==> src/rtl/cu_pkg.sv <==
// ---------------------------------------------------------------------------
// cu_pkg: shared types and encodings for the multi-cycle control unit.
//   state_t       - FSM state encoding (also the state_dbg output value)
//   instr_type_t  - decoded instruction type; codes 6 and 7 are illegal
//   WB_SEL_*      - write-back source select values
//   CAUSE_*       - trap cause codes
// ---------------------------------------------------------------------------
package cu_pkg;

    typedef enum logic [2:0] {
        ST_IDLE      = 3'd0,
        ST_FETCH     = 3'd1,
        ST_REG_READ  = 3'd2,
        ST_EXECUTE   = 3'd3,
        ST_MEM       = 3'd4,
        ST_WRITEBACK = 3'd5,
        ST_TRAP      = 3'd6
    } state_t;

    typedef enum logic [2:0] {
        IT_R      = 3'd0,
        IT_I      = 3'd1,
        IT_LOAD   = 3'd2,
        IT_STORE  = 3'd3,
        IT_BRANCH = 3'd4,
        IT_JAL    = 3'd5
    } instr_type_t;

    localparam logic [1:0] WB_SEL_ALU = 2'd0;
    localparam logic [1:0] WB_SEL_MEM = 2'd1;
    localparam logic [1:0] WB_SEL_PC4 = 2'd2;

    localparam logic [1:0] CAUSE_NONE    = 2'd0;
    localparam logic [1:0] CAUSE_ILLEGAL = 2'd1;
    localparam logic [1:0] CAUSE_TIMEOUT = 2'd2;

    function automatic logic type_is_legal(input logic [2:0] t);
        return (t <= 3'd5);
    endfunction

    // Types whose second ALU operand is the immediate.
    function automatic logic type_uses_imm(input instr_type_t t);
        return (t == IT_I) || (t == IT_LOAD) || (t == IT_STORE) || (t == IT_JAL);
    endfunction

endpackage

==> src/rtl/cu_watchdog.sv <==
// ---------------------------------------------------------------------------
// cu_watchdog: counts cycles spent waiting in a handshake state.
//   clk, reset    - clock, asynchronous active-high reset
//   state_change  - high when the FSM moves to a new state on the next edge
//   waiting       - high while the FSM sits in a handshake state
//   ack           - the ack belonging to the current handshake state
//   expired       - high in the TIMEOUT_CYC-th waiting cycle when no ack came
// Only instantiated when CU_TIMEOUT_EN is defined.
// ---------------------------------------------------------------------------
module cu_watchdog #(
    parameter int TIMEOUT_CYC = 255
) (
    input  logic clk,
    input  logic reset,
    input  logic state_change,
    input  logic waiting,
    input  logic ack,
    output logic expired
);

    localparam int CW = $clog2(TIMEOUT_CYC + 1);

    logic [CW-1:0] cnt;

    // Cleared on the edge that enters a new state, so the first cycle of
    // every state sees a count of zero.
    always_ff @(posedge clk or posedge reset) begin
        if (reset) begin
            cnt <= '0;
        end else if (state_change) begin
            cnt <= '0;
        end else if (waiting && (cnt != CW'(TIMEOUT_CYC))) begin
            cnt <= cnt + 1'b1;
        end
    end

    assign expired = waiting && !ack && (cnt == CW'(TIMEOUT_CYC - 1));

endmodule

==> src/rtl/mc_control_unit.sv <==
// ---------------------------------------------------------------------------
// mc_control_unit: multi-cycle instruction sequencer.
// Walks each instruction through FETCH, REG_READ, EXECUTE, MEM and WRITEBACK
// using one req/ack handshake per stage, updates pc on retire, and parks in
// TRAP on an illegal type (or on a handshake timeout when built with
// CU_TIMEOUT_EN defined).
//
// Handshake rule: a stage's req is high for the whole time the FSM is in that
// state; a transfer happens on the rising edge where req and ack are both
// high, and the next state is entered on that same edge. Acks seen while the
// matching req is low have no effect.
//
// Ports:
//   clk, reset             - clock, asynchronous active-high reset
//   run                    - permits fetching new instructions
//   pc                     - address of the current instruction
//   instr_req/ack          - fetch+decode; instr_type and imm valid with ack
//   rf_req/ack             - register read
//   alu_req/ack, alu_isimm - execute; alu_taken valid with alu_ack
//   mem_req/we/ack         - memory access (we=1 for store)
//   wb_req/sel/ack         - write-back (sel 0=ALU, 1=MEM, 2=PC+4)
//   retire                 - high in the cycle whose edge completes an instr
//   busy                   - high outside IDLE and TRAP
//   trap, trap_cause       - sticky fault flag and cause (1=illegal, 2=timeout)
//   state_dbg              - current FSM state
// Optional feature macro: CU_TIMEOUT_EN (handshake watchdog).
// ---------------------------------------------------------------------------
module mc_control_unit
    import cu_pkg::*;
#(
    parameter int              XLEN        = 32,
    parameter logic [XLEN-1:0] RESET_PC    = '0,
    parameter int              TIMEOUT_CYC = 255
) (
    input  logic            clk,
    input  logic            reset,
    input  logic            run,
    output logic [XLEN-1:0] pc,
    output logic            instr_req,
    input  logic            instr_ack,
    input  logic [2:0]      instr_type,
    input  logic [XLEN-1:0] imm,
    output logic            rf_req,
    input  logic            rf_ack,
    output logic            alu_req,
    input  logic            alu_ack,
    output logic            alu_isimm,
    input  logic            alu_taken,
    output logic            mem_req,
    output logic            mem_we,
    input  logic            mem_ack,
    output logic            wb_req,
    output logic [1:0]      wb_sel,
    input  logic            wb_ack,
    output logic            retire,
    output logic            busy,
    output logic            trap,
    output logic [1:0]      trap_cause,
    output logic [2:0]      state_dbg
);

    state_t          state_q, state_d;
    instr_type_t     type_q;
    logic [XLEN-1:0] imm_q;
    logic [XLEN-1:0] pc_q;
    logic            trap_q;
    logic [1:0]      cause_q;
    logic            trap_armed_q;   // run has been seen low while in TRAP

    logic            retire_c;
    logic            trap_set;
    logic [1:0]      cause_set;
    logic            recover;
    logic            take_target;
    logic [XLEN-1:0] pc_next;

`ifdef CU_TIMEOUT_EN
    logic cur_ack;
    logic wd_waiting;
    logic wd_expired;

    always_comb begin
        cur_ack = 1'b0;
        case (state_q)
            ST_FETCH:     cur_ack = instr_ack;
            ST_REG_READ:  cur_ack = rf_ack;
            ST_EXECUTE:   cur_ack = alu_ack;
            ST_MEM:       cur_ack = mem_ack;
            ST_WRITEBACK: cur_ack = wb_ack;
            default:      cur_ack = 1'b0;
        endcase
    end

    assign wd_waiting = (state_q != ST_IDLE) && (state_q != ST_TRAP);

    cu_watchdog #(
        .TIMEOUT_CYC (TIMEOUT_CYC)
    ) u_watchdog (
        .clk          (clk),
        .reset        (reset),
        .state_change (state_d != state_q),
        .waiting      (wd_waiting),
        .ack          (cur_ack),
        .expired      (wd_expired)
    );
`endif

    // Branch alu_taken is only meaningful on the EXECUTE retire edge, which is
    // the only place a branch ever retires.
    assign take_target = (type_q == IT_JAL) || ((type_q == IT_BRANCH) && alu_taken);
    assign pc_next     = take_target ? (pc_q + imm_q) : (pc_q + XLEN'(4));

    always_comb begin
        state_d   = state_q;
        retire_c  = 1'b0;
        trap_set  = 1'b0;
        cause_set = CAUSE_NONE;
        recover   = 1'b0;
        case (state_q)
            ST_IDLE: begin
                if (run) state_d = ST_FETCH;
            end
            ST_FETCH: begin
                if (instr_ack) begin
                    if (type_is_legal(instr_type)) begin
                        state_d = ST_REG_READ;
                    end else begin
                        state_d   = ST_TRAP;
                        trap_set  = 1'b1;
                        cause_set = CAUSE_ILLEGAL;
                    end
                end
            end
            ST_REG_READ: begin
                if (rf_ack) state_d = ST_EXECUTE;
            end
            ST_EXECUTE: begin
                if (alu_ack) begin
                    case (type_q)
                        IT_LOAD, IT_STORE: state_d  = ST_MEM;
                        IT_BRANCH:         retire_c = 1'b1;
                        default:           state_d  = ST_WRITEBACK;
                    endcase
                end
            end
            ST_MEM: begin
                if (mem_ack) begin
                    if (type_q == IT_LOAD) state_d = ST_WRITEBACK;
                    else                   retire_c = 1'b1;
                end
            end
            ST_WRITEBACK: begin
                if (wb_ack) retire_c = 1'b1;
            end
            ST_TRAP: begin
                if (run && trap_armed_q) begin
                    state_d = ST_IDLE;
                    recover = 1'b1;
                end
            end
            default: state_d = ST_IDLE;
        endcase

        if (retire_c) state_d = run ? ST_FETCH : ST_IDLE;

`ifdef CU_TIMEOUT_EN
        // Expiry implies no ack this cycle, so it never collides with retire.
        if (wd_expired) begin
            state_d   = ST_TRAP;
            trap_set  = 1'b1;
            cause_set = CAUSE_TIMEOUT;
        end
`endif
    end

    always_ff @(posedge clk or posedge reset) begin
        if (reset) begin
            state_q      <= ST_IDLE;
            type_q       <= IT_R;
            imm_q        <= '0;
            pc_q         <= RESET_PC;
            trap_q       <= 1'b0;
            cause_q      <= CAUSE_NONE;
            trap_armed_q <= 1'b0;
        end else begin
            state_q <= state_d;

            if ((state_q == ST_FETCH) && instr_ack && type_is_legal(instr_type)) begin
                type_q <= instr_type_t'(instr_type);
                imm_q  <= imm;
            end

            if (retire_c)     pc_q <= pc_next;
            else if (recover) pc_q <= RESET_PC;

            if (trap_set) begin
                trap_q       <= 1'b1;
                cause_q      <= cause_set;
                trap_armed_q <= 1'b0;
            end else if (recover) begin
                trap_q       <= 1'b0;
                cause_q      <= CAUSE_NONE;
                trap_armed_q <= 1'b0;
            end else if ((state_q == ST_TRAP) && !run) begin
                trap_armed_q <= 1'b1;
            end
        end
    end

    assign pc         = pc_q;
    assign instr_req  = (state_q == ST_FETCH);
    assign rf_req     = (state_q == ST_REG_READ);
    assign alu_req    = (state_q == ST_EXECUTE);
    assign alu_isimm  = (state_q == ST_EXECUTE) && type_uses_imm(type_q);
    assign mem_req    = (state_q == ST_MEM);
    assign mem_we     = (state_q == ST_MEM) && (type_q == IT_STORE);
    assign wb_req     = (state_q == ST_WRITEBACK);
    assign wb_sel     = (state_q != ST_WRITEBACK) ? WB_SEL_ALU :
                        (type_q == IT_LOAD)       ? WB_SEL_MEM :
                        (type_q == IT_JAL)        ? WB_SEL_PC4 : WB_SEL_ALU;
    assign retire     = retire_c;
    assign busy       = (state_q != ST_IDLE) && (state_q != ST_TRAP);
    assign trap       = trap_q;
    assign trap_cause = cause_q;
    assign state_dbg  = state_q;

endmodule

==> config.mk <==
export PLATFORM = asap7
export DESIGN_NAME = mc_control_unit
export DESIGN_NICKNAME = d
export VERILOG_FILES = /design/src/rtl/cu_pkg.sv /design/src/rtl/cu_watchdog.sv /design/src/rtl/mc_control_unit.sv
export SDC_FILE = /design/constraint.sdc
export NUM_CORES = 1
export LEC_CHECK = 0
export BUFFER_PORTS_ARGS = -buffer_cell BUFx2_ASAP7_75t_R
export CAP_MARGIN = 30
export CORE_ASPECT_RATIO = 0.7
export CORE_MARGIN = 2
export CORE_UTILIZATION = 40
export CORNER = WC
export DETAILED_ROUTE_END_ITERATION = 6
export SLEW_MARGIN = 25
export SYNTH_ARGS = -nofsm -noshare
export SYNTH_HDL_FRONTEND = slang
export SYNTH_HIERARCHICAL = 1
export SYNTH_MINIMUM_KEEP_SIZE = 0
export SYNTH_SLANG_ARGS = --single-unit
==> constraint.sdc <==
# times in ps, capacitances in fF
create_clock -name clk -period 1351 [get_ports clk]
set_input_delay 135.1 -clock clk [delete_from_list [all_inputs] [get_ports clk]]
set_output_delay 135.1 -clock clk [all_outputs]
set_load 1 [all_outputs]
### Yosys cells after proc, flatten, opt, wreduce, memory -nomap -nowiden

Cells that the tools add are included.
Widths: inputs -> output; s select.

| storage, ports and cells | value |
|---|---|
| register bits | 74 |
| bits in latches | 0 |
| memory bits (writable) | 0 |
| bits in read-only memories | 0 |
| input port bits | 44 |
| output and inout bits | 49 |
| logic and storage cells | 91 |
| memories kept | 0 |

| operators by class | value |
|---|---|
| add/sub/neg operators | 2 |
| $mul | 0 |
| divide/modulo/power cells | 0 |
| order comparisons | 1 |
| equality and inequality tests | 22 |
| shift-type cells | 0 |
| muxes and demuxes | 39 |
| bitwise gates (word level) | 0 |
| reductions and logical operators | 20 |

Operators by type and width:

| cell | count |
|---|---|
| $mux 32 | 3 |
| $add 32x3->32 const B | 1 |
| $add 32x32->32 | 1 |
| $mux 3 | 9 |
| $pmux 3 s7 | 1 |
| $mux 1 | 19 |
| $eq 3x3->1 const B | 5 |
| $ne 3x1->1 const B | 5 |
| $ne 3x3->1 const B | 5 |
| $eq 3x2->1 const B | 4 |
| $mux 2 | 5 |
| $reduce_and 9->1 | 1 |
| $logic_and 1x1->1 | 8 |
| $eq 3x1->1 const B | 2 |
| $pmux 3 s2 | 1 |
| $reduce_bool 3->1 | 2 |
| $logic_or 1x1->1 | 4 |
| $reduce_bool 2->1 | 2 |
| $le 3x3->1 const B | 1 |
| $logic_not 3->1 | 1 |
| $pmux 1 s3 | 1 |
| $ne 2x1->1 const B | 1 |
| $reduce_or 2->1 | 1 |
| $logic_not 1->1 | 1 |

### Logic depth before layout (Yosys ltp)

Gate-level depths: netlist of run 1.

| logic depth | value |
|---|---|
| word-level depth | 6 |
| mapped depth | 13 |
| gate-level depth less buffers | 11 |

### Worst setup path before layout of run 1

OpenSTA, ideal clock, no wires.

| path | value |
|---|---|
| path kind | register to register |
| start point | register pc_q[5], in the netlist pc[5] |
| end point | register pc_q[24], in the netlist pc[24] |
| setup time | 33.9 ps |
| arrival | 660.8 ps |
| data required time | 1317.1 ps |
| path slack | 656.4 ps |
| stages on the path, launching flop included | 10 |
| path buffers | 1 |
| period minus slack after synthesis | 694.6 ps |
| cell sequence | DFFASRHQNx1 > OR4x1 > OR5x1 > BUFx3 > OR4x1 > OR5x1 > OR5x1 > OAI21x1 > AO33x2 > AO21x2 |

| on the way | value |
|---|---|
| word-level cells in the longest chain between the ends | 3 |
| elaborated cells on any way between the ends | 4 |
| those cells by class | add/sub (2); mux (2) |

Ends and longest elaborated chain:

| element | RTL line | text |
|---|---|---|
| start: declaration | mc_control_unit.sv:65 | `logic [XLEN-1:0] pc_q;` |
| start signal: assignment | mc_control_unit.sv:193 | `if (retire_c) pc_q <= pc_next;` |
| $add 32x3->32 / $add 32x32->32 (equally long branches) | mc_control_unit.sv:111 | `assign pc_next = take_target ? (pc_q + imm_q) : (pc_q + XLEN'(4));` |
| $mux 32 * | mc_control_unit.sv:111 |  |
| $mux 32 * | mc_control_unit.sv:193 |  |

Every way passes the cells marked *; elsewhere a longest branch is shown, timed or not.
A chain may end at the register's enable or synchronous reset.

### Worst setup path after layout of run 1

| path | value |
|---|---|
| start point | register state_q[0], in the netlist state_dbg[0] |
| end point | output port retire |

| on the way | value |
|---|---|
| word-level cells in the longest chain between the ends | 2 |
| elaborated cells on any way between the ends | 4 |
| those cells by class | eq/ne (3); mux (1) |

Ends and longest elaborated chain:

| element | RTL line | text |
|---|---|---|
| start: declaration | mc_control_unit.sv:62 | `state_t state_q, state_d;` |
| start signal: assignment | mc_control_unit.sv:186 | `state_q <= state_d;` |
| $eq 3x3->1 / $eq 3x2->1 (equally long branches) | mc_control_unit.sv:119 | `case (state_q)` |
| $pmux 1 s3 * | mc_control_unit.sv:119 |  |
| end: declaration | mc_control_unit.sv:55 | `output logic retire,` |

Marked as above.

==> results of run 1 <==
cell families after synthesis:
logic type / Yosys count
compound gates: 235
xor+xnor: 62
fa+ha+maj: 26
buf+inv: 132
flops: 72
other cells: 2
simple gates: 251
registers in the layout (all words and copies together), names as in the netlist:
| register | count |
|---|---|
| trap_cause | 1 |
| pc | 32 |
| type_q | 3 |
| trap_armed_q | 1 |
| imm_q | 32 |
| state_dbg | 3 |
power by group through the flow:
| stage | logic, µW | registers (µW) | clock network [µW] |
|---|---|---|---|
| finish | 389 | 123 | 37.6 |
| global route | 407 | 126 | 40.1 |
| CTS | 386 | 123 | 38.5 |
| detailed placement | 385 | 124 | 0 |
| global placement | 385 | 124 | 0 |
| floorplan | 362 | 101 | 0 |
per-layer routing:
layer	vias up	GRT usage [%]	part of all wire [%]
M4	76	2.73	9.8
M2	4320	19.1	44
M5	0	1.55	2.8
M6	0	0	0
M7	-	0	0
M1	2853	-	-
M3	424	13.1	43
area by class of cell:
cell class	count	area [µm²]	area share, %
multi-input cells	574	62.7	57.7
well taps	94	2.74	2.52
tie cells	73	3.19	2.94
inverters	69	3.12	2.87
clock inverters	3	0.233	0.215
repair buffers	98	7.74	7.12
flip-flops and latches	72	27.3	25.1
clock buffers	13	1.71	1.57
layout by cell type, fill, tap and decap left out, types with 6 or more instances in the layout:
cell / n
OR4x1_ASAP7_75t_R: 12
OR3x1_ASAP7_75t_R: 21
AND4x1_ASAP7_75t_R: 18
AND2x2_ASAP7_75t_R: 35
MAJx2_ASAP7_75t_R: 25
TIEHIx1_ASAP7_75t_R: 72
AO221x1_ASAP7_75t_R: 9
OA21x2_ASAP7_75t_R: 76
OAI21x1_ASAP7_75t_R: 38
INVx1_ASAP7_75t_R: 65
AO32x1_ASAP7_75t_R: 9
OA211x2_ASAP7_75t_R: 16
DFFASRHQNx1_ASAP7_75t_R: 72
AND3x1_ASAP7_75t_R: 28
BUFx4_ASAP7_75t_R: 9
AO22x1_ASAP7_75t_R: 10
XNOR2x2_ASAP7_75t_R: 26
XOR2x2_ASAP7_75t_R: 36
AO21x1_ASAP7_75t_R: 47
BUFx2_ASAP7_75t_R: 93
OR2x2_ASAP7_75t_R: 31
NAND2x1_ASAP7_75t_R: 80
AOI21x1_ASAP7_75t_R: 7
OR5x1_ASAP7_75t_R: 6
NOR2x1_ASAP7_75t_R: 18
worst min-delay path by stage:
| stage | start | depth (start not counted) | end | slack, ps |
|---|---|---|---|---|
| after global placement | trap_cause[0] | 2 | trap_cause[0] | 106 |
| after global routing | reset | 2 | state_dbg[0] | 28 |
| after detailed placement | trap_cause[0] | 2 | trap_cause[0] | 109 |
| after CTS | imm[5] | 2 | imm_q[5] | 62 |
| after floorplan | type_q[1] | 2 | type_q[1] | 103 |
| final | reset | 2 | state_dbg[0] | 39 |
metrics by stage:
| step | area [µm²] | cells | utilization, % | worst slack [ps] | power (µW) |
|---|---|---|---|---|---|
| after floorplan | 101 | 851 | - | 656 | 463 |
| after global placement | 106 | 976 | 44.8 | 607 | 508 |
| after detailed placement | 106 | 976 | 44.8 | 602 | 508 |
| after CTS | 108 | 992 | 45.6 | 537 | 547 |
| after global routing | 109 | 996 | 46.0 | 505 | 573 |
| final | 109 | 996 | 46.0 | 539 | 549 |
==> results list, run 1 <==
- The number of buffers and inverters on the critical path is 4.
* Power Internal: 306 µW
- Flop pwr share: 22.3%
- Die Y: 17.1 µm
* Maximum number of pins on one net before global-route repair: 45
* Overflow after GRT: 0
- Worst setup path startpoint: state_dbg[0]
* Proportion of total power due to net switching: 44.0%
- Clock tree root buffer cell: BUFx4_ASAP7_75t_R
- Reg-to-reg endpoint: pc[31]
- Final Routed Wirelength: 2.40 mm
- Final #Nets: 942
* Critical Path RT: 1216 ps
- Post-synthesis simple-gate area fraction: 23.2%
- During placement, the flow inserted port buffers numbering 91.
* Proportion of layout cells with a drive suffix above 1: 41.6%
* Type of the worst setup path: reg2out
* Floorplan Core Area: 236 µm²
- Biggest area contributors in the synthesized netlist: DFFASRHQNx1_ASAP7_75t_R (28%), OA21x2_ASAP7_75t_R (7.9%), NAND2x1_ASAP7_75t_R (7.2%), XOR2x2_ASAP7_75t_R (5.9%), OAI21x1_ASAP7_75t_R (4.5%)
* Hold buffer count at CTS: 0
- The clock drives 72 sinks.
* Fin Hold WS: 39.0 ps
- Reg2reg start: pc[2]
- Amount of wire on M3 after detailed routing: 1.04 mm
* Rel. slew slack: 31.0%
* Post-route ant nets: 0
- The share of total power dissipated in combinational logic is 70.8%.
- After detailed routing, the number of remaining DRC violations is 0.
* Total power divided by cell area: 5050 nW/µm²
* Ys async rst share: 100%
* Effective utilization at floorplan: 41.4%
- Cell count after synthesis: 780
* Leak Pwr: 1.11 µW
- The critical path crosses 7 cells after its start point.
* Synth unique cells: 43
- Main combinational cell family by area after synthesis: compound AO/OA/AOI/OAI gates
* Detailed-route via count: 7673
- Between clock sinks in the finished design, the worst skew comes to 7.54 ps.
- VDD sags by at most 0.00115 V.
* Class of the worst hold path: in2async
- Capturing element of the worst setup path: retire
* Post-detail-place hpwl: 1.84 mm
* Routed length per instance: 2.41 µm
- Number of max-capacitance violations reported: 0
- Number of setup violations in the final report: 0
- Nature of the critical path endpoint: output port
- Clock-pin slew was measured on the worst setup and hold paths at 37 ps.
- The synthesized netlist devotes 27.2% of its cell area to compound gates.
- Total track usage: 7.46%
- Commonest cells post-synth: NAND2x1_ASAP7_75t_R (80), OA21x2_ASAP7_75t_R (76), DFFASRHQNx1_ASAP7_75t_R (72)
* Maximum clock insertion buffer count: 2
* First-pass GRT wire length: 3.66 mm
- Number of cell instances on the worst register-to-register path: 9
- Along the worst path, the maximum fanout reaches 36.
* Total number of placement rows: 47
- Buffers added to address setup during post-CTS repair amount to 0.
- Critical path arrival: 676 ps
- TNS Setup: 0 ps
- Amount of wire on M4 after detailed routing: 235 µm
- The clock period could shrink to 812 ps.
- Setup repair after global routing missed its margin: false
- Summing the areas of all fa, ha and maj instances in the mapped netlist gives 3.56% of the synthesized area.
- Once the clock tree was built, the resizer swapped 0 gates to a different size.
- During synthesis, Yosys emitted a total of 32 warnings.
- For this run, the leading register cell type out of synthesis is DFFASRHQNx1_ASAP7_75t_R.
- Critical Path Slowest Stage Cell: DFFASRHQNx1_ASAP7_75t_R
- Net Sw Power: 242 µW
* Clock tree from TritonCTS: done
- Based on the critical path, the design can be clocked at up to 1230 MHz.
* Portion of the post-synthesis area used by sequential elements: 27.9%
* Result of the run: complete, no violations
* Via/cell ratio: 7.70
- Most frequent cell on the critical path: INVx1_ASAP7_75t_R
- Post-synthesis xor/xnor area fraction: 10.2%
- Number of pins exceeding their max-slew limit in the final report: 0
* Syn-to-layout area delta: 11.2%
- TritonCTS created 9 clock buffers.
* Clk pwr share: 6.8%
* Vias in the first global route: 6543
- Cell family contributing the most delay on the critical path: buffers and inverters
* Cell with the most instances after synthesis: NAND2x1_ASAP7_75t_R
- Startpoint class of the critical path: register
- Die X-Extent: 22.7 µm
* Average footprint of a synthesized cell: 0.125 µm²
- 93 I/O pins were placed.
- Fillers: 1318
- Weighted congestion at the end of routability-driven global placement: 0.576
- Worst-path cell chain: INVx1 > AND3x1 > AND4x1 > INVx1 > OA21x2 > INVx3 > BUFx2
* Tightest Pin Transition: 221 ps
* CP max stage delay: 127 ps
- After detailed routing, the wire length on M2 is 1.06 mm.
* Reg-to-reg setup timing slack: 589 ps
- Top-area cell type share of the netlist area: 27.9%
- In this run, the number of DRC markers left after iteration 0 of detailed routing was 171.
- Count of antenna diodes in the layout: 0
* Clock insertion delay at the later pin of the skew report: 97 ps
- CTS built an H-tree with a depth of 3.
* Drt first pass iters: 4
* Cell type contributing the most total cell area after synthesis: DFFASRHQNx1_ASAP7_75t_R
* Flip-flop and latch count after synthesis: 72
- In the finished design, the share of the clock period the worst path needs comes to 60.1%.
* Floorplan die area: 388 µm²
- Final hold violation count: 0
- After synthesis the cells add up to 97.8 µm².
Power figures use the tool's default switching activity.
==> inputs of run 2 (changes only) <==
==> constraint.sdc (replaced) <==
# times in ps, capacitances in fF
create_clock -name clk -period 770 [get_ports clk]
set_input_delay 77 -clock clk [delete_from_list [all_inputs] [get_ports clk]]
set_output_delay 77 -clock clk [all_outputs]
set_load 1 [all_outputs]
==> results list, run 2 (synthesis gave the netlist of run 1 again) <==
- The cell with the biggest individual delay on the critical path was DFFASRHQNx1_ASAP7_75t_R (unchanged).
* Die Y: 17.1 µm (unchanged)
- The static leakage power is 1.14 µW (was 1.11 µW).
- The cell internal power dissipation came to 544 µW (was 306 µW).
- The largest clock skew in the final design came to 7.47 ps (was 7.54 ps).
- The power after layout was 971 µW (was 549 µW).
- The max-capacitance violation count came to 0 (unchanged).
* Vias in the first global route: 6598 (was 6543)
* Nature of the critical path endpoint: output port (unchanged)
* Detailed-route via count: 7719 (was 7673)
- Via/cell ratio: 7.50 (was 7.70)
* Rel. slew slack: 35.3% (was 31.0%)
- The placer's final routability congestion estimate was 0.566 (was 0.576).
- Number of setup violations in the final report: 0 (unchanged)
* Worst-path maximum fanout: 36 (unchanged)
- Floorplan Core Area: 236 µm² (unchanged)
- The tightest hold margin came to 7.58 ps (was 39.0 ps).
* Total track usage: 7.47% (was 7.46%)
* Final #Nets: 975 (was 942)
- The number of standard-cell rows in the floorplan is 47 (unchanged).
* Post-CTS clock slew at the launch and capture registers of the worst setup and hold paths: 35 ps (was 37 ps)
- The number of buffer cells added on primary ports was 91 (unchanged).
- Clk pwr share: 6.8% (about the same)
- The hold violation count in the final report is 0 (unchanged).
* Area of combinational cells with multiple inputs: 62.7 µm² (unchanged)
* Flop pwr share: 21.3% (was 22.3%)
- The most frequent standard cell in the layout excluding fill and tap cells was BUFx2_ASAP7_75t_R (unchanged).
- The CTS tree was done (unchanged).
- Result of the run: complete, no violations (unchanged).
- The clock net sink count is 72 (unchanged).
* Clock period minus final worst setup slack: 718 ps
* Clock insertion delay at the later pin of the skew report: 99 ps (was 97 ps)
* Post-detail-place hpwl: 1.89 mm (was 1.84 mm)
- The wire length per cell came to 2.33 µm (was 2.41 µm).
- The master cell of the clock root buffer is BUFx4_ASAP7_75t_R (unchanged).
- The maximum number of pins on one net before global-route repair came to 40 (was 45).
- Depth of the CTS H-tree: 3 (unchanged)
- The total length of routed wires is 2.40 mm (about the same).
* Syn-to-layout area delta: 13.4% (was 11.2%)
- Drt first pass iters: 4 (unchanged)
- Proportion of layout cells with a drive suffix above 1: 43.6% (was 41.6%)
- The post-route cell area is 111 µm² (was 109 µm²).
- Register cell area after layout: 27.3 µm² (unchanged)
- The post-cts repair resize count is 0 (unchanged).
- First-pass GRT wire length: 3.65 mm (was 3.66 mm)
* Tightest Pin Transition: 207 ps (was 221 ps)
- End-of-flow core utilization: 46.9% (was 46.0%)
* Proportion of total power due to net switching: 43.9% (was 44.0%)
- Most frequent cell on the critical path: INVx3_ASAP7_75t_R (was INVx1_ASAP7_75t_R)
* Startpoint class of the critical path: register (unchanged)
- Critical path arrival: 641 ps (was 676 ps)
- The starting utilization of the core area was 41.4% (unchanged).
- The maximum cell stage delay along the critical path was 143 ps (was 127 ps).
* Number of buffers inserted during clock tree synthesis: 9 (unchanged)
* Count of antenna diodes in the layout: 0 (unchanged)
- Setup repair after global routing missed its margin: false (unchanged).
* Fillers: 1338 (was 1318)
- Top achievable clock speed: 1390 MHz
* Post-route ant nets: 0 (unchanged)
* Net Sw Power: 426 µW (was 242 µW)
- Crit share post-route: 93.3%
- Share of total power in combinational logic: 71.9% (was 70.8%)
- Overflow after GRT: 0 (unchanged)
- The top-level I/O count was 93 (unchanged).
- Worst-path cell chain: INVx3 > AND3x1 > AND4x1 > INVx1 > OA21x2 > INVx3 > BUFx2 (was INVx1 > AND3x1 > AND4x1 > INVx1 > OA21x2 > INVx3 > BUFx2).
- The maximum buffer depth of the clock tree came to 2 (unchanged).
- Type of the worst setup path: reg2out (unchanged)
* Number of pins exceeding their max-slew limit in the final report: 0 (unchanged)
* DRC violation count after routing: 0 (unchanged)
- Peak VDD IR: 0.00192 V (was 0.00115 V)
* TNS Setup: 0 ps (unchanged)
- Cell Area, Placed: 107 µm² (was 106 µm²)
- Floorplan die area: 388 µm² (unchanged)
- Highest-count cells in the layout ignoring fill and taps: BUFx2_ASAP7_75t_R (123), NAND2x1_ASAP7_75t_R (80), OA21x2_ASAP7_75t_R (76) (was BUFx2_ASAP7_75t_R (93), NAND2x1_ASAP7_75t_R (80), OA21x2_ASAP7_75t_R (76)).
- The class of the tightest hold or removal check is in2async (unchanged).
- The number of design-rule violations left by the first detailed-router iteration was 220 (was 171).
- The width of the chip came to 22.7 µm (unchanged).
* Total power divided by cell area: 8760 nW/µm² (was 5050 nW/µm²)
- Critical Path RT: 693 ps (was 1216 ps)
run 2: cell count changes in the layout (fill, tap and decap cells not counted):
cell,change
BUFx2_ASAP7_75t_R,+30
BUFx12f_ASAP7_75t_R,-2
BUFx3_ASAP7_75t_R,+4
BUFx6f_ASAP7_75t_R,+1
run 2: worst paths after layout:
kind / cells after the start / slack (ps) / startpoint / endpoint
max: 7 / 52 / state_dbg[1] / retire
max reg2reg: 8 / 59 / pc[4] / pc[24]
min in group clk: 2 / 10 / imm[17] / imm_q[17]
max in group asynchronous: 3 / 586 / reset / pc[15]
min: 2 / 8 / reset / state_dbg[0]
min reg2reg: 2 / 106 / trap_cause[0] / trap_cause[0]
run 2: critical path: cells and delay by family, from the launching register on:
kind / cells / cell delay [ps]
compound gates: 1 / 73
flops: 1 / 143
buf+inv: 4 / 211
simple gates: 2 / 108
run 2: area by class of cell:
| class | instances | area share [%] |
|---|---|---|
| clock inverters | 3 | 0.210 |
| well taps | 94 | 2.47 |
| tie cells | 73 | 2.88 |
| flip-flops and latches | 72 | 24.6 |
| inverters | 69 | 2.81 |
| repair buffers | 131 | 8.93 |
| clock buffers | 13 | 1.54 |
| multi-input cells | 574 | 56.5 |
run 2: what timing repair did:
action,4_1_cts,5_1_grt
setup endpoints to repair,0,0
hold endpoints to repair,0,19
hold buffers,0,19
setup buffers,0,0
run 2: metrics by stage:
| stage | std cells | worst slack [ps] |
|---|---|---|
| after floorplan | 851 | 75.4 |
| after global placement | 990 | 71.3 |
| after detailed placement | 992 | 69.3 |
| after CTS | 1008 | 45.6 |
| after global routing | 1029 | 17.6 |
| final | 1029 | 51.6 |
run 2: metal layers:
layer / GRT usage, % / routed length (µm) / up-vias
M7: 0 / 0 / -
M6: 0 / 0 / 0
M5: 1.97 / 84 / 0
M4: 3.00 / 254 / 81
M3: 12.9 / 1010 / 459
M2: 18.8 / 1050 / 4261
M1: - / - / 2918
run 2: power groups by stage:
stage	logic (µW)	clock network, µW	registers (µW)
after floorplan	635	0	176
after CTS	694	67.4	207
after global placement	690	0	209
final	698	66.0	207
after detailed placement	691	0	209
after global routing	732	70.5	211
==> inputs of run 3 (changes only) <==
--- a/config.mk
+++ b/config.mk
@@ -9,9 +9,10 @@
 export CAP_MARGIN = 30
 export CORE_ASPECT_RATIO = 0.7
 export CORE_MARGIN = 2
-export CORE_UTILIZATION = 40
+export CORE_UTILIZATION = 45
 export CORNER = WC
 export DETAILED_ROUTE_END_ITERATION = 6
+export PLACE_DENSITY = 0.66
 export SLEW_MARGIN = 25
 export SYNTH_ARGS = -nofsm -noshare
 export SYNTH_HDL_FRONTEND = slang
==> results list, run 3 (synthesis gave the netlist of run 1 again) <==
- Cell Area, Placed: 107 µm² (about the same)
- The static leakage power is 1.11 µW (was 1.14 µW).
- The core box area is 213 µm² (was 236 µm²).
- The class of the tightest hold or removal check is in2reg (was in2async).
- Overflow after GRT: 0 (unchanged)
- First-pass GRT wire length: 3.59 mm (was 3.65 mm)
- Routed length on M2: 994 µm (was 1.05 mm)
- Final #Nets: 953 (was 975)
* Final hold violation count: 0 (unchanged)
- Resize count post-CTS: 0 (unchanged)
- Worst clock skew on the final layout: 7.55 ps (was 7.47 ps)
- DRC violation count after routing: 0 (unchanged)
- Peak VDD IR: 0.00216 V (was 0.00192 V)
- The number of standard-cell rows in the floorplan was 45 (was 47).
- The number of buffer cells added on primary ports came to 91 (unchanged).
- Vias in the first global route: 6649 (was 6598)
- Depth of the CTS H-tree: 3 (unchanged)
- Post-detail-place hpwl: 1.79 mm (was 1.89 mm)
- Setup repair after global routing missed its margin: false (unchanged).
- The type of the worst setup path is reg2reg (was reg2out).
* Proportion of total power due to net switching: 43.9% (about the same)
* Final Routed Wirelength: 2.32 mm (was 2.40 mm)
- The y dimension of the die came to 16.3 µm (was 17.1 µm).
- Rel. slew slack: 37.9% (was 35.3%)
- The routed length on M4 was 266 µm (was 254 µm).
- The cell internal power dissipation is 533 µW (was 544 µW).
* Clock tree from TritonCTS: done (unchanged)
* Number of max-capacitance violations reported: 0 (unchanged)
- Share of total power in combinational logic: 72.2% (was 71.9%)
- The element type at the critical path end is a register (was output port).
- The wire length per cell was 2.32 µm (was 2.33 µm).
- The number of buffers created by CTS was 9 (unchanged).
* Worst-path maximum fanout: 5 (was 36)
* Number of pins exceeding their max-slew limit in the final report: 0 (unchanged)
- The shortest clock period the worst path allows after layout was 690 ps (was 718 ps).
* Detailed-route via count: 7682 (was 7719)
- The fraction of final layout cells with drive strength greater than 1 is 42.2% (was 43.6%).
- Floorplan die area: 353 µm² (was 388 µm²)
* Die X-Extent: 21.6 µm (was 22.7 µm)
* Flop pwr share: 21.9% (was 21.3%)
- Violation count after the first detailed-routing iteration: 189 (was 220)
- The net switching power of the design came to 418 µW (was 426 µW).
* Via/cell ratio: 7.67 (was 7.50)
* Post-route ant nets: 0 (unchanged)
- The master cell of the clock root buffer was BUFx4_ASAP7_75t_R (unchanged).
- The count of placed standard cells including taps is 985 (was 992).
- Syn-to-layout area delta: 11.1% (was 13.4%)
* Total track usage: 8.01% (was 7.47%)
- The share of total power in the clock network came to 5.8% (was 6.8%).
- The clock transition at the registers of the reported paths was 35 ps (about the same).
* TNS Setup: 0 ps (unchanged)
- Top achievable clock speed: 1450 MHz (was 1390 MHz)
* Total power divided by cell area: 8760 nW/µm² (about the same)
- Result of the run: complete, no violations (unchanged).
* Weighted congestion at the end of routability-driven global placement: 0.580 (was 0.566)
- The share of the clock period used by the worst path came to 89.6% (was 93.3%).
* Most common library cell in the layout ignoring fill and taps: BUFx2_ASAP7_75t_R (unchanged)
- Count of non-filler cells in the finished layout: 1001 (was 1029)
* Sink Count: 72 (unchanged)
- The data arrival time of the critical path was 758 ps (was 641 ps).
* Effective utilization at floorplan: 45.9% (was 41.4%)
* Post-CTS setup buffer count: 0 (unchanged)
- Tightest Pin Transition: 199 ps (was 207 ps)
- Critical Path RT: 838 ps (was 693 ps)
- The maximum buffer depth of the clock tree came to 2 (unchanged).
- Maximum number of pins on one net before global-route repair: 39 (was 40)
* Total I/O pin count: 93 (unchanged)
- The final setup violation count was 0 (unchanged).
- Count of antenna diodes in the layout: 0 (unchanged)
* Clock insertion delay at the later pin of the skew report: 98 ps (was 99 ps)
- Amount of wire on M3 after detailed routing: 997 µm (was 1.01 mm)
- The post-route cell area was 109 µm² (was 111 µm²).
* Startpoint class of the critical path: register (unchanged)
- The number of hold-repair buffers added at the cts stage is 0 (unchanged).
* Highest-count cells in the layout ignoring fill and taps: BUFx2_ASAP7_75t_R (106), NAND2x1_ASAP7_75t_R (80), OA21x2_ASAP7_75t_R (76) (was BUFx2_ASAP7_75t_R (123), NAND2x1_ASAP7_75t_R (80), OA21x2_ASAP7_75t_R (76))
- The length of the first detailed-routing pass in iterations came to 4 (unchanged).
-- run 3: cell types whose count changed in the layout (fill, tap and decap cells not counted), sizes merged --
cell and delta:
BUF -21, INV -3
-- run 3: layout make-up --
class                   instances  area [µm²]
inverters                      69        3.12
tie cells                      73        3.19
multi-input cells             574        62.7
clock buffers                  14        1.52
fillers                      1213         105
flip-flops and latches         72        27.3
repair buffers                109        8.21
well taps                      90        2.62
-- run 3: power by group through the flow --
| stage | logic (µW) | registers [µW] | clock network (µW) |
|---|---|---|---|
| CTS | 686 | 208 | 56.6 |
| floorplan | 635 | 176 | 0 |
| finish | 688 | 209 | 55.5 |
| global route | 723 | 213 | 59.6 |
| global placement | 682 | 210 | 0 |
| detailed placement | 683 | 210 | 0 |
-- run 3: final timing paths --
kind,from,end,slack [ps],cells past startpoint
max,pc[5],pc[24],80,8
min,imm[29],imm_q[29],9,2
max reg2reg,pc[5],pc[24],80,8
min reg2reg,trap_cause[0],trap_cause[0],107,2
max in group asynchronous,reset,pc[19],556,3
min in group asynchronous,reset,state_dbg[0],14,2
-- run 3: critical path: stages (launching register included) --
cell and delay (ps):
DFFASRHQNx1_ASAP7_75t_R 95, OR4x1_ASAP7_75t_R 84, OR5x1_ASAP7_75t_R 104, OR4x1_ASAP7_75t_R 82
OR5x1_ASAP7_75t_R 102, OR5x1_ASAP7_75t_R 99, OAI21x1_ASAP7_75t_R 23, AO33x2_ASAP7_75t_R 46
AO21x2_ASAP7_75t_R 25
-- run 3: per-stage QoR --
step	power (µW)	hold WS, ps	setup WS (ps)	utilization (%)
final	952	8.93	79.8	51.0
after global routing	996	0.327	66.1	51.0
after CTS	951	5.56	81.2	50.8
after detailed placement	893	108	86.2	50.1
after global placement	893	108	90.8	50.1
after floorplan	811	91.0	75.4	-
-- run 3: routing by layer --
layer	part of all wire [%]	vias up	GRT usage (%)
M3	43	501	13.9
M4	11	71	3.12
M2	43	4238	20.5
M1	-	2872	-
M5	2.8	0	1.81
M7	0	-	0
M6	0	0	0
